`src/rtl/uart_tx_cfg.sv`:
```
// UART transmitter: start bit, DATA_W data bits LSB-first, optional parity, STOP_BITS stop bits.
// Define UART_TX_PARITY_EN to add a parity bit (even, or odd with PARITY_ODD=1) between data and stop.
module uart_tx_cfg #(
    parameter int DATA_W       = 8,
    parameter int CLKS_PER_BIT = 13021,
    parameter int STOP_BITS    = 1
`ifdef UART_TX_PARITY_EN
    , parameter int PARITY_ODD = 0
`endif
) (
    input  logic              clk,
    input  logic              rst,
    input  logic              en,
    input  logic [DATA_W-1:0] data,
    input  logic              valid,
    output logic              ready,
    output logic              busy,
    output logic              done,
    output logic              tx
);
    localparam int CNT_W = (CLKS_PER_BIT > 2) ? $clog2(CLKS_PER_BIT) : 1;
    localparam int BIT_W = $clog2(DATA_W);
    localparam logic [CNT_W-1:0] BAUD_MAX  = CNT_W'(CLKS_PER_BIT - 1);
    localparam logic [BIT_W-1:0] LAST_DATA = BIT_W'(DATA_W - 1);
    localparam logic [BIT_W-1:0] LAST_STOP = BIT_W'(STOP_BITS - 1);

    if (DATA_W < 5 || DATA_W > 9) begin : g_bad_data_w
        $error("uart_tx_cfg: DATA_W must be 5..9");
    end
    if (CLKS_PER_BIT < 2) begin : g_bad_cpb
        $error("uart_tx_cfg: CLKS_PER_BIT must be >= 2");
    end
    if (STOP_BITS != 1 && STOP_BITS != 2) begin : g_bad_stop
        $error("uart_tx_cfg: STOP_BITS must be 1 or 2");
    end

`ifdef UART_TX_PARITY_EN
    typedef enum logic [2:0] {IDLE, START, DATA, PARITY, STOP} state_t;
`else
    typedef enum logic [2:0] {IDLE, START, DATA, STOP} state_t;
`endif

    state_t            state, state_n;
    logic [CNT_W-1:0]  baud, baud_n;
    logic [BIT_W-1:0]  bitcnt, bitcnt_n;
    logic [DATA_W-1:0] shreg, shreg_n;
    logic              tx_n;
    logic              tick;
`ifdef UART_TX_PARITY_EN
    logic              par, par_n;
`endif

    assign ready = (state == IDLE) && en;
    assign busy  = (state != IDLE);
    assign tick  = en && (state != IDLE) && (baud == BAUD_MAX);

    always_ff @(posedge clk or posedge rst) begin
        if (rst) begin
            state  <= IDLE;
            baud   <= '0;
            bitcnt <= '0;
            shreg  <= '0;
            tx     <= 1'b1;
`ifdef UART_TX_PARITY_EN
            par    <= 1'b0;
`endif
        end else begin
            state  <= state_n;
            baud   <= baud_n;
            bitcnt <= bitcnt_n;
            shreg  <= shreg_n;
            tx     <= tx_n;
`ifdef UART_TX_PARITY_EN
            par    <= par_n;
`endif
        end
    end

    always_comb begin
        state_n  = state;
        baud_n   = baud;
        bitcnt_n = bitcnt;
        shreg_n  = shreg;
        tx_n     = tx;
        done     = 1'b0;
`ifdef UART_TX_PARITY_EN
        par_n    = par;
`endif
        if (en && state != IDLE)
            baud_n = tick ? '0 : baud + 1'b1;
        if (en) begin
            case (state)
                IDLE: if (valid) begin
                    shreg_n = data;
                    state_n = START;
                    tx_n    = 1'b0;
`ifdef UART_TX_PARITY_EN
                    par_n   = (^data) ^ (PARITY_ODD != 0);
`endif
                end
                START: if (tick) begin
                    state_n  = DATA;
                    bitcnt_n = '0;
                    tx_n     = shreg[0];
                end
                DATA: if (tick) begin
                    if (bitcnt == LAST_DATA) begin
                        bitcnt_n = '0;
`ifdef UART_TX_PARITY_EN
                        state_n  = PARITY;
                        tx_n     = par;
`else
                        state_n  = STOP;
                        tx_n     = 1'b1;
`endif
                    end else begin
                        // Shift so the next bit sits at [0]; present it on tx now.
                        bitcnt_n = bitcnt + 1'b1;
                        shreg_n  = shreg >> 1;
                        tx_n     = shreg[1];
                    end
                end
`ifdef UART_TX_PARITY_EN
                PARITY: if (tick) begin
                    state_n = STOP;
                    tx_n    = 1'b1;
                end
`endif
                STOP: if (tick) begin
                    if (bitcnt == LAST_STOP) begin
                        state_n  = IDLE;
                        bitcnt_n = '0;
                        done     = 1'b1;
                    end else begin
                        bitcnt_n = bitcnt + 1'b1;
                    end
                    tx_n = 1'b1;
                end
                default: state_n = IDLE;
            endcase
        end
    end
endmodule

```
`config.mk`:
```
export PLATFORM = asap7
export DESIGN_NAME = uart_tx_cfg
export DESIGN_NICKNAME = d
export VERILOG_FILES = /design/src/rtl/uart_tx_cfg.sv
export SDC_FILE = /design/constraint.sdc
export NUM_CORES = 1
export LEC_CHECK = 0
export ABC_AREA = 0
export BUFFER_PORTS_ARGS = -buffer_cell BUFx2_ASAP7_75t_R
export CORE_MARGIN = 0.75
export CORE_UTILIZATION = 30
export CORNER = TC
export CTS_CLUSTER_DIAMETER = 25
export CTS_CLUSTER_SIZE = 28
export DETAILED_ROUTE_END_ITERATION = 16
export PLACE_DENSITY = 0.55
export SYNTH_ARGS = -nofsm -noshare
export SYNTH_HDL_FRONTEND = slang
export SYNTH_SLANG_ARGS = --single-unit
```
`constraint.sdc`:
```
# times in ps, capacitances in fF
create_clock -name clk -period 670 [get_ports clk]
set_input_delay 134 -clock clk [delete_from_list [all_inputs] [get_ports clk]]
set_output_delay 134 -clock clk [all_outputs]
set_load 3 [all_outputs]
```
==> impl.org, run 1 <==
** Power and ir drop
- In this run the static leakage power is 17.1 nW.
- Cell Pwr Density :: approximately 4400 nW/um2
- Peak supply drop :: 0.00122 V

** Logic synthesis
- For this run, asynchronously set or reset flops after synthesis account for 100%.
- The number of different library cells used by synthesis comes to 26.
- Synth Cell Area :: ~24 um2
- The synthesized netlist devotes between 20% and 30% of its cell area to compound gates.
- Post-synthesis adder-cell area fraction :: 0%
- Sequential elements use between 40% and 50% of the synthesized area.
- Simple-gate share of the synthesized area :: between 20% and 30%
- In this run the mean area of a mapped cell was 0.146 um2.
- Summing the areas of all xor and xnor instances in the mapped netlist gives around 5.5% of the synthesized area.
- By area, the combinational part of the netlist is dominated by simple AND/OR/NAND/NOR gates.
- For this run, the leading register cell type out of synthesis is DFFASRHQNx1.
- Yosys synthesis warning count :: 1
- After technology mapping, the gate count stands at between 150 and 200.
- Synth Register Bits :: 28

** Finish
- The net count of the finished layout is roughly 220.
- In the final layout, the share of cells above drive strength 1 is approximately 23%.
- Fin util :: a little over a third
- Most frequent cells in the layout :: 28 x DFFASRHQNx1, 28 x TIEHIx1, 18 x BUFx2
- Across the whole layout, storage elements account for roughly 11 um2.
- The repair_antennas step left the layout with diodes totalling 0.
- Number of standard cells in the final layout excluding fillers :: roughly 270
- In the final layout, the multi-input gates occupy around 12 um2.
- Layout overhead on the synthesized area :: 17.8%
- Fill cells in the final layout number 401.

** STA
- After layout, the worst setup slack is between 150 and 200 ps.
- Worst slew margin relative to its limit :: 63.8%
- Number of hold violations in the final report :: 0
- Number of setup violations in the final report :: 0
- RSZ-0062 raised after global routing :: false
- Fmax :: roughly 2000 MHz
- Post-Route Setup TNS :: 0 ps
- The final critical path takes up between 70% and 80% of the cycle.
- At the pin with the least slew margin, the transition time is approximately 120 ps.
- Across the routed clock network, the largest skew measured is around 5.9 ps.
- The max-slew violation count came to 0.
- For the finished layout, the period the worst path requires is ~510 ps.

** Global route
- Number of global-route vias before repair :: about 1500
- First-pass GRT wire length :: approximately 670 um
- For this run the aggregate overflow at the end of global routing stands at 0.
- Gr usage total :: approximately 4.8%
- Entering global routing, the biggest net connects 29 pins.

** Placement
- During placement, the flow inserted port buffers numbering 15.
- After detailed placement, the design holds a cell count of 263.
- Detailed placement ended at an HPWL of slightly below 300 um.
- Placer congestion estimate :: between 0.5 and 0.6
- Prior to clock tree synthesis, the placed netlist has a worst setup slack of just over 200 ps.

** Clocking
- TritonCTS created 3 clock buffers.
- Clk root buf :: BUFx2
- TritonCTS built the clock tree.
- For the worst-skew pair, the clock arrives at the later sink with an insertion delay of between 50 and 60 ps.
- Post-CTS repair changed the size of 0 cells.
- Clock slew at reported path FFs :: approximately 45 ps
- Maximum level of the CTS H-tree :: 1
- The number of setup buffers added after CTS is 0.
- CTS max path bufs :: 2
- Number of sinks handled by clock tree synthesis :: 28
- In this run, post-CTS hold repair placed 0 buffers.

** Detailed routing
- Total routed wirelength :: between 400 and 500 um
- In this run, the number of DRC markers left after iteration 0 of detailed routing was 37.
- Detailed-route wire length per cell :: roughly 1.5 um
- TritonRoute pass-1 iters :: 3
- Avg Vias per Cell :: between 5 and 6
- The detail route stage leaves a number of antenna-violating nets equal to 0.
- Detailed routing inserted a total of approximately 1600 vias.
- DRC viols :: 0

** Setup path
- The slowest stage of the critical path belongs to the cell DFFASRHQNx1.
- Slowest stage delay, CP :: roughly 110 ps
- STA puts the critical path data required time at roughly 540 ps.
- The critical path in this run is classified as reg -> out.
- Cells along the critical path :: AND2x2 -> OR3x1 -> OR3x1 -> NOR2x1 -> AND2x2 -> BUFx2
- Of all nets on the critical path, the largest fanout is 13.
- Critical path arrival :: 374 ps
- Worst Setup Start Kind :: flip-flop
- STA classifies the critical path endpoint as an output port.
- R2R setup slack :: around 310 ps

** Die
- The floorplan step defined a core boundary enclosing 76.0 um2.
- In this run the horizontal extent of the chip is approximately 10 um.
- Number of cell rows :: 32
- In this run the count of I/O pins placed on the die edge is 16.
- The die covers roughly 110 um2.
- From bottom edge to top edge, the die measures 10.4 um.
- For this configuration, the core starts out at a cell density of 30.9%.

** Min path
- Hold Crit Class :: reg -> reg

** Run status
- The flow ran to the end, and the final reports show no timing, DRC or antenna violations.

** Flow run
- The tool flagged a number of max-cap violations equal to 0.
[critical path: cells and delay by family, from the launching register on]
| family | cells | cell delay, ps |
|---|---|---|
| AND/OR/NAND/NOR | 5 | 184 |
| flip-flops | 1 | 113 |
| buffers and inverters | 1 | 22 |
[routing by layer]
layer	wire (um)	vias to the layer above	GRT usage (%)	part of all wire [%]
M1	-	617	-	-
M2	178	893	11.3	44
M3	187	59	8.96	46
M4	25	17	1.49	6.2
M5	12	0	1.63	3.0
M6	0	0	0	0
M7	0	-	0	0
[power by group]
group / switching, W / total (W) / internal (W)
sequential: 0.0000111 / 0.0000659 / 0.0000549
combinational: 0.0000134 / 0.0000307 / 0.0000173
clock: 0.0000146 / 0.0000243 / 0.00000967
total: 0.0000391 / 0.000121 / 0.0000818
[metrics by stage]
stage / hold slack (ps) / total power [W] / instance area (um2)
floorplan: 55.3 / 0.0000938 / 24.7
global placement: 57.0 / 0.0000982 / 27.3
detailed placement: 57.2 / 0.0000983 / 27.3
CTS: 55.0 / 0.000122 / 27.7
global route: 57.2 / 0.000126 / 27.7
finish: 54.2 / 0.000121 / 27.7
[flip-flops by register name, summed over array words and instances, names as in the netlist]
signal / cells
baud: 14
bitcnt: 3
tx: 1
shreg: 8
state: 2
[kinds of logic after synthesis]
group,after synthesis
AO/OA/AOI/OAI,45
AND/OR/NAND/NOR,62
buffers and inverters,17
XOR/XNOR,8
other,1
flip-flops,28
[cells in the mapped netlist (2+ instances only)]
cell type	count	area share (%)
AND3x1	7	2.6
OR3x1	13	4.8
NOR2x1	15	5.6
OA21x2	9	3.9
AND2x2	4	1.5
DFFASRHQNx1	28	45
OA211x2	4	2.0
AND4x1	2	0.87
OR2x2	2	0.74
NAND2x1	9	3.3
OAI21x1	5	2.5
OR4x1	6	2.6
AOI21x1	9	4.5
AOI211x1	2	1.5
XOR2x2	2	1.4
BUFx2	4	1.2
INVx1	12	2.2
OR5x1	3	1.5
XNOR2x2	5	3.4
AO21x1	14	5.2
[final timing paths]
path | end | start | cells after the start
worst max-delay path | done | state[1]$_DFFE_PP0P_ | 6
worst max register to register | baud[11]$_DFFE_PP0P_ | state[1]$_DFFE_PP0P_ | 5
max in group asynchronous | tx$_DFFE_PP1P_ | rst | 3
min in group asynchronous | shreg[5]$_DFFE_PP0P_ | rst | 3
worst min register to register | shreg[7]$_DFFE_PP0P_ | shreg[7]$_DFFE_PP0P_ | 1
worst min-delay path | shreg[7]$_DFFE_PP0P_ | shreg[7]$_DFFE_PP0P_ | 1
[final cells by class]
cell class | instances | area share (%)
clock buffer | 4 | 1.42
tie | 28 | 4.42
multi-input combinational | 115 | 42.9
timing repair buffer | 16 | 4.27
inverter | 12 | 1.90
tap | 64 | 6.74
sequential | 28 | 38.3
Note: power is estimated with default switching activity, not from simulation.
==> inputs of run 2 (changes only) <==
Clock period 670 ps to 520 ps, I/O delays scaled along.
==> impl.org, run 2 (same netlist as run 1, synthesis figures left out) <==
** Run status
- Result of the run :: completed

** Finish
- Max FFs per register :: 14
- More flip-flops sit in one register than any other, and that register is baud.
- Layout overhead on the synthesized area :: 17.4%
- Final standard cell area without fillers :: between 20 and 30 um2
- Count of inserted antenna diode cells :: 0
- Nets :: 217
- Fill cells in the final layout number 395.
- Share of cells above drive strength 1 :: between 20% and 30%
- The library cells used most frequently in the layout, excluding fill and tap cells, are 28 x DFFASRHQNx1, 28 x TIEHIx1, 18 x BUFx2.
- Multi-input logic area :: around 12 um2
- Largest registers in the final layout :: baud: 14 flops, shreg: 8 flops, bitcnt: 3 flops
- Sequential cell area :: roughly 11 um2
- Number of standard cells in the final layout excluding fillers :: 267

** Global route
- Entering global routing, the biggest net connects 28 pins.
- First-pass GRT wire length :: approximately 700 um
- The number of global-route vias before repair was ~1500.
- For this run, the total global-route usage over all layers was measured as around 4.8%.
- Global routing finished with a remaining overflow of 0.

** STA
- Clk_skew :: around 6.1 ps
- Setup violations remaining at the end of the flow were counted as 0.
- After routing, the total negative slack on setup checks comes to 0 ps.
- Of the available clock period, the critical path in the final layout requires a little under nine tenths.
- Crit path time final :: approximately 440 ps
- Final worst setup slack :: roughly 76 ps
- Setup repair after global routing left no endpoint under its margin.
- At the pin with the least slew margin, the transition time is a little over 100 ps.
- The max-slew violation count is 0.
- Derived from the worst setup path, the maximum achievable clock frequency is between 2000 and 2500 MHz.
- Across all hold checks on the routed design, the worst slack comes to ~41 ps.
- The number of hold-slack violations in the final timing report came to 0.
- Worst slew margin relative to its limit :: a little under 70%

** Setup path
- Cells along the critical path :: BUFx3 -> AND2x2 -> OR3x1 -> OR3x1 -> NOR2x1 -> AND2x2 -> BUFx2
- By startpoint and endpoint, the worst setup path is classified as reg -> out.
- Critical path arrival :: ~340 ps
- Worst Setup End Kind :: output port
- Required time at the endpoint of the critical path :: around 420 ps
- On the critical path, the stage with the largest delay is an instance of DFFASRHQNx1.
- The worst setup path is launched from a flip-flop.
- Slowest stage delay, CP :: around 63 ps
- In this run the worst path has a maximum fanout of 13.

** Clocking
- Count of hold buffers inserted by post-cts repair :: 0
- CTS tree :: done
- Maximum level of the CTS H-tree :: 1
- Number of sinks handled by clock tree synthesis :: 28
- The clock passes through at most 2 buffers.
- Clock latency on the worst-skew pair, taken at its later pin, is 52 ps.
- Clock tree synthesis inserted a total of 3 buffers.
- Number of setup buffers added after CTS :: 0
- Clock slew at reported path FFs :: 44 ps
- The tree is rooted in a BUFx2.
- Post-CTS repair changed the size of 0 cells.

** Die
- Row generation in the floorplan step produced 32 rows.
- Top Ports :: 16
- Die Outline Area :: 107 um2
- Measured along the y axis, the die boundary spans between 10 and 15 um.
- In this run the standard cell core region covers 76.0 um2.
- For this configuration, the core starts out at a cell density of a little under a third.
- Measured along the x axis, the die boundary spans about 10 um.

** Placement
- After legalization and detailed placement, the total HPWL measured roughly 300 um.
- Counting tap cells, the placed design contains a total of between 200 and 300 instances.
- At the placement stage, the worst setup path has a slack of between 100 and 150 ps.
- Placer congestion estimate :: ~0.54
- The count of buffers added on input and output ports is 15.
- Summing all placed instances gives a cell area of around 27 um2.

** Detailed routing
- DR vias :: roughly 1600
- Total routed wirelength :: 403 um
- Avg Vias per Cell :: 5.99
- Antenna Violating Nets Remaining :: 0
- Starting DRT DRC Count :: 48
- TritonRoute pass-1 iters :: 2
- After detailed routing, the average wire length per cell comes to around 1.5 um.
- DRC viols :: 0

** Power and ir drop
- Summed over all cells, the static leakage comes to approximately 17 nW.
- Cell Pwr Density :: about 5400 nW/um2
- Peak supply drop :: approximately 0.0013 V

** Min path
- In this run the worst hold path is classified as in -> async.

** Flow run
- Maxcap violations :: 0
## run 2: cell types whose count changed in the layout (fill, tap and decap cells not counted)
| cell | previous run | this run |
|---|---|---|
| BUFx3 | 1 | 2 |
| BUFx8 | 1 | 0 |
## run 2: through the flow
stage | total power, W | util, %
finish | 0.000149 | 36.3
global route | 0.000155 | 36.3
CTS | 0.000150 | 36.3
detailed placement | 0.000127 | 36.0
global placement | 0.000126 | 36.0
floorplan | 0.000121 | -
## run 2: worst max-delay path, delay by kind of cell (launching register included)
family,cells,cell delay (ps)
AND/OR/NAND/NOR,5,168
flip-flops,1,63
buffers and inverters,2,56
## run 2: layout make-up
class,instances,share of cell area (%)
Tie cell,28,4.44
Inverter,12,1.90
Multi-Input combinational cell,115,43.1
Clock buffer,3,0.792
Timing Repair Buffer,17,4.60
Tap cell,64,6.76
Sequential cell,28,38.5
## run 2: path summary, 6_finish.rpt
| kind | from | cells after the start | slack [ps] | end |
|---|---|---|---|---|
| min reg2reg | shreg[7]$_DFFE_PP0P_ | 1 | 56 | shreg[7]$_DFFE_PP0P_ |
| max reg2reg | baud[0]$_DFFE_PP0P_ | 5 | 193 | baud[11]$_DFFE_PP0P_ |
| min in group clk | shreg[7]$_DFFE_PP0P_ | 1 | 56 | shreg[7]$_DFFE_PP0P_ |
| max in group asynchronous | rst | 3 | 389 | tx$_DFFE_PP1P_ |
| max | state[1]$_DFFE_PP0P_ | 7 | 76 | done |
| min | rst | 2 | 41 | shreg[7]$_DFFE_PP0P_ |
## run 2: power breakdown
part / internal, W / switching (W) / total, W
Combinational: 0.0000222 / 0.0000175 / 0.0000398
Clock: 0.00000608 / 0.0000183 / 0.0000244
Sequential: 0.0000707 / 0.0000143 / 0.0000850
Total: 0.0000990 / 0.0000502 / 0.000149
## run 2: routing by layer
metal  vias to the layer above  share of wire (%)  routed length (um)  global-route usage (%)
M1                         618                  -                   -                       -
M2                         911                 46                 186                    12.2
M3                          57                 47                 190                    8.84
M4                          12                5.0                  20                    1.23
M5                           0                1.2                   5                    1.13
M6                           0                  0                   0                       0
M7                           -                  0                   0                       0
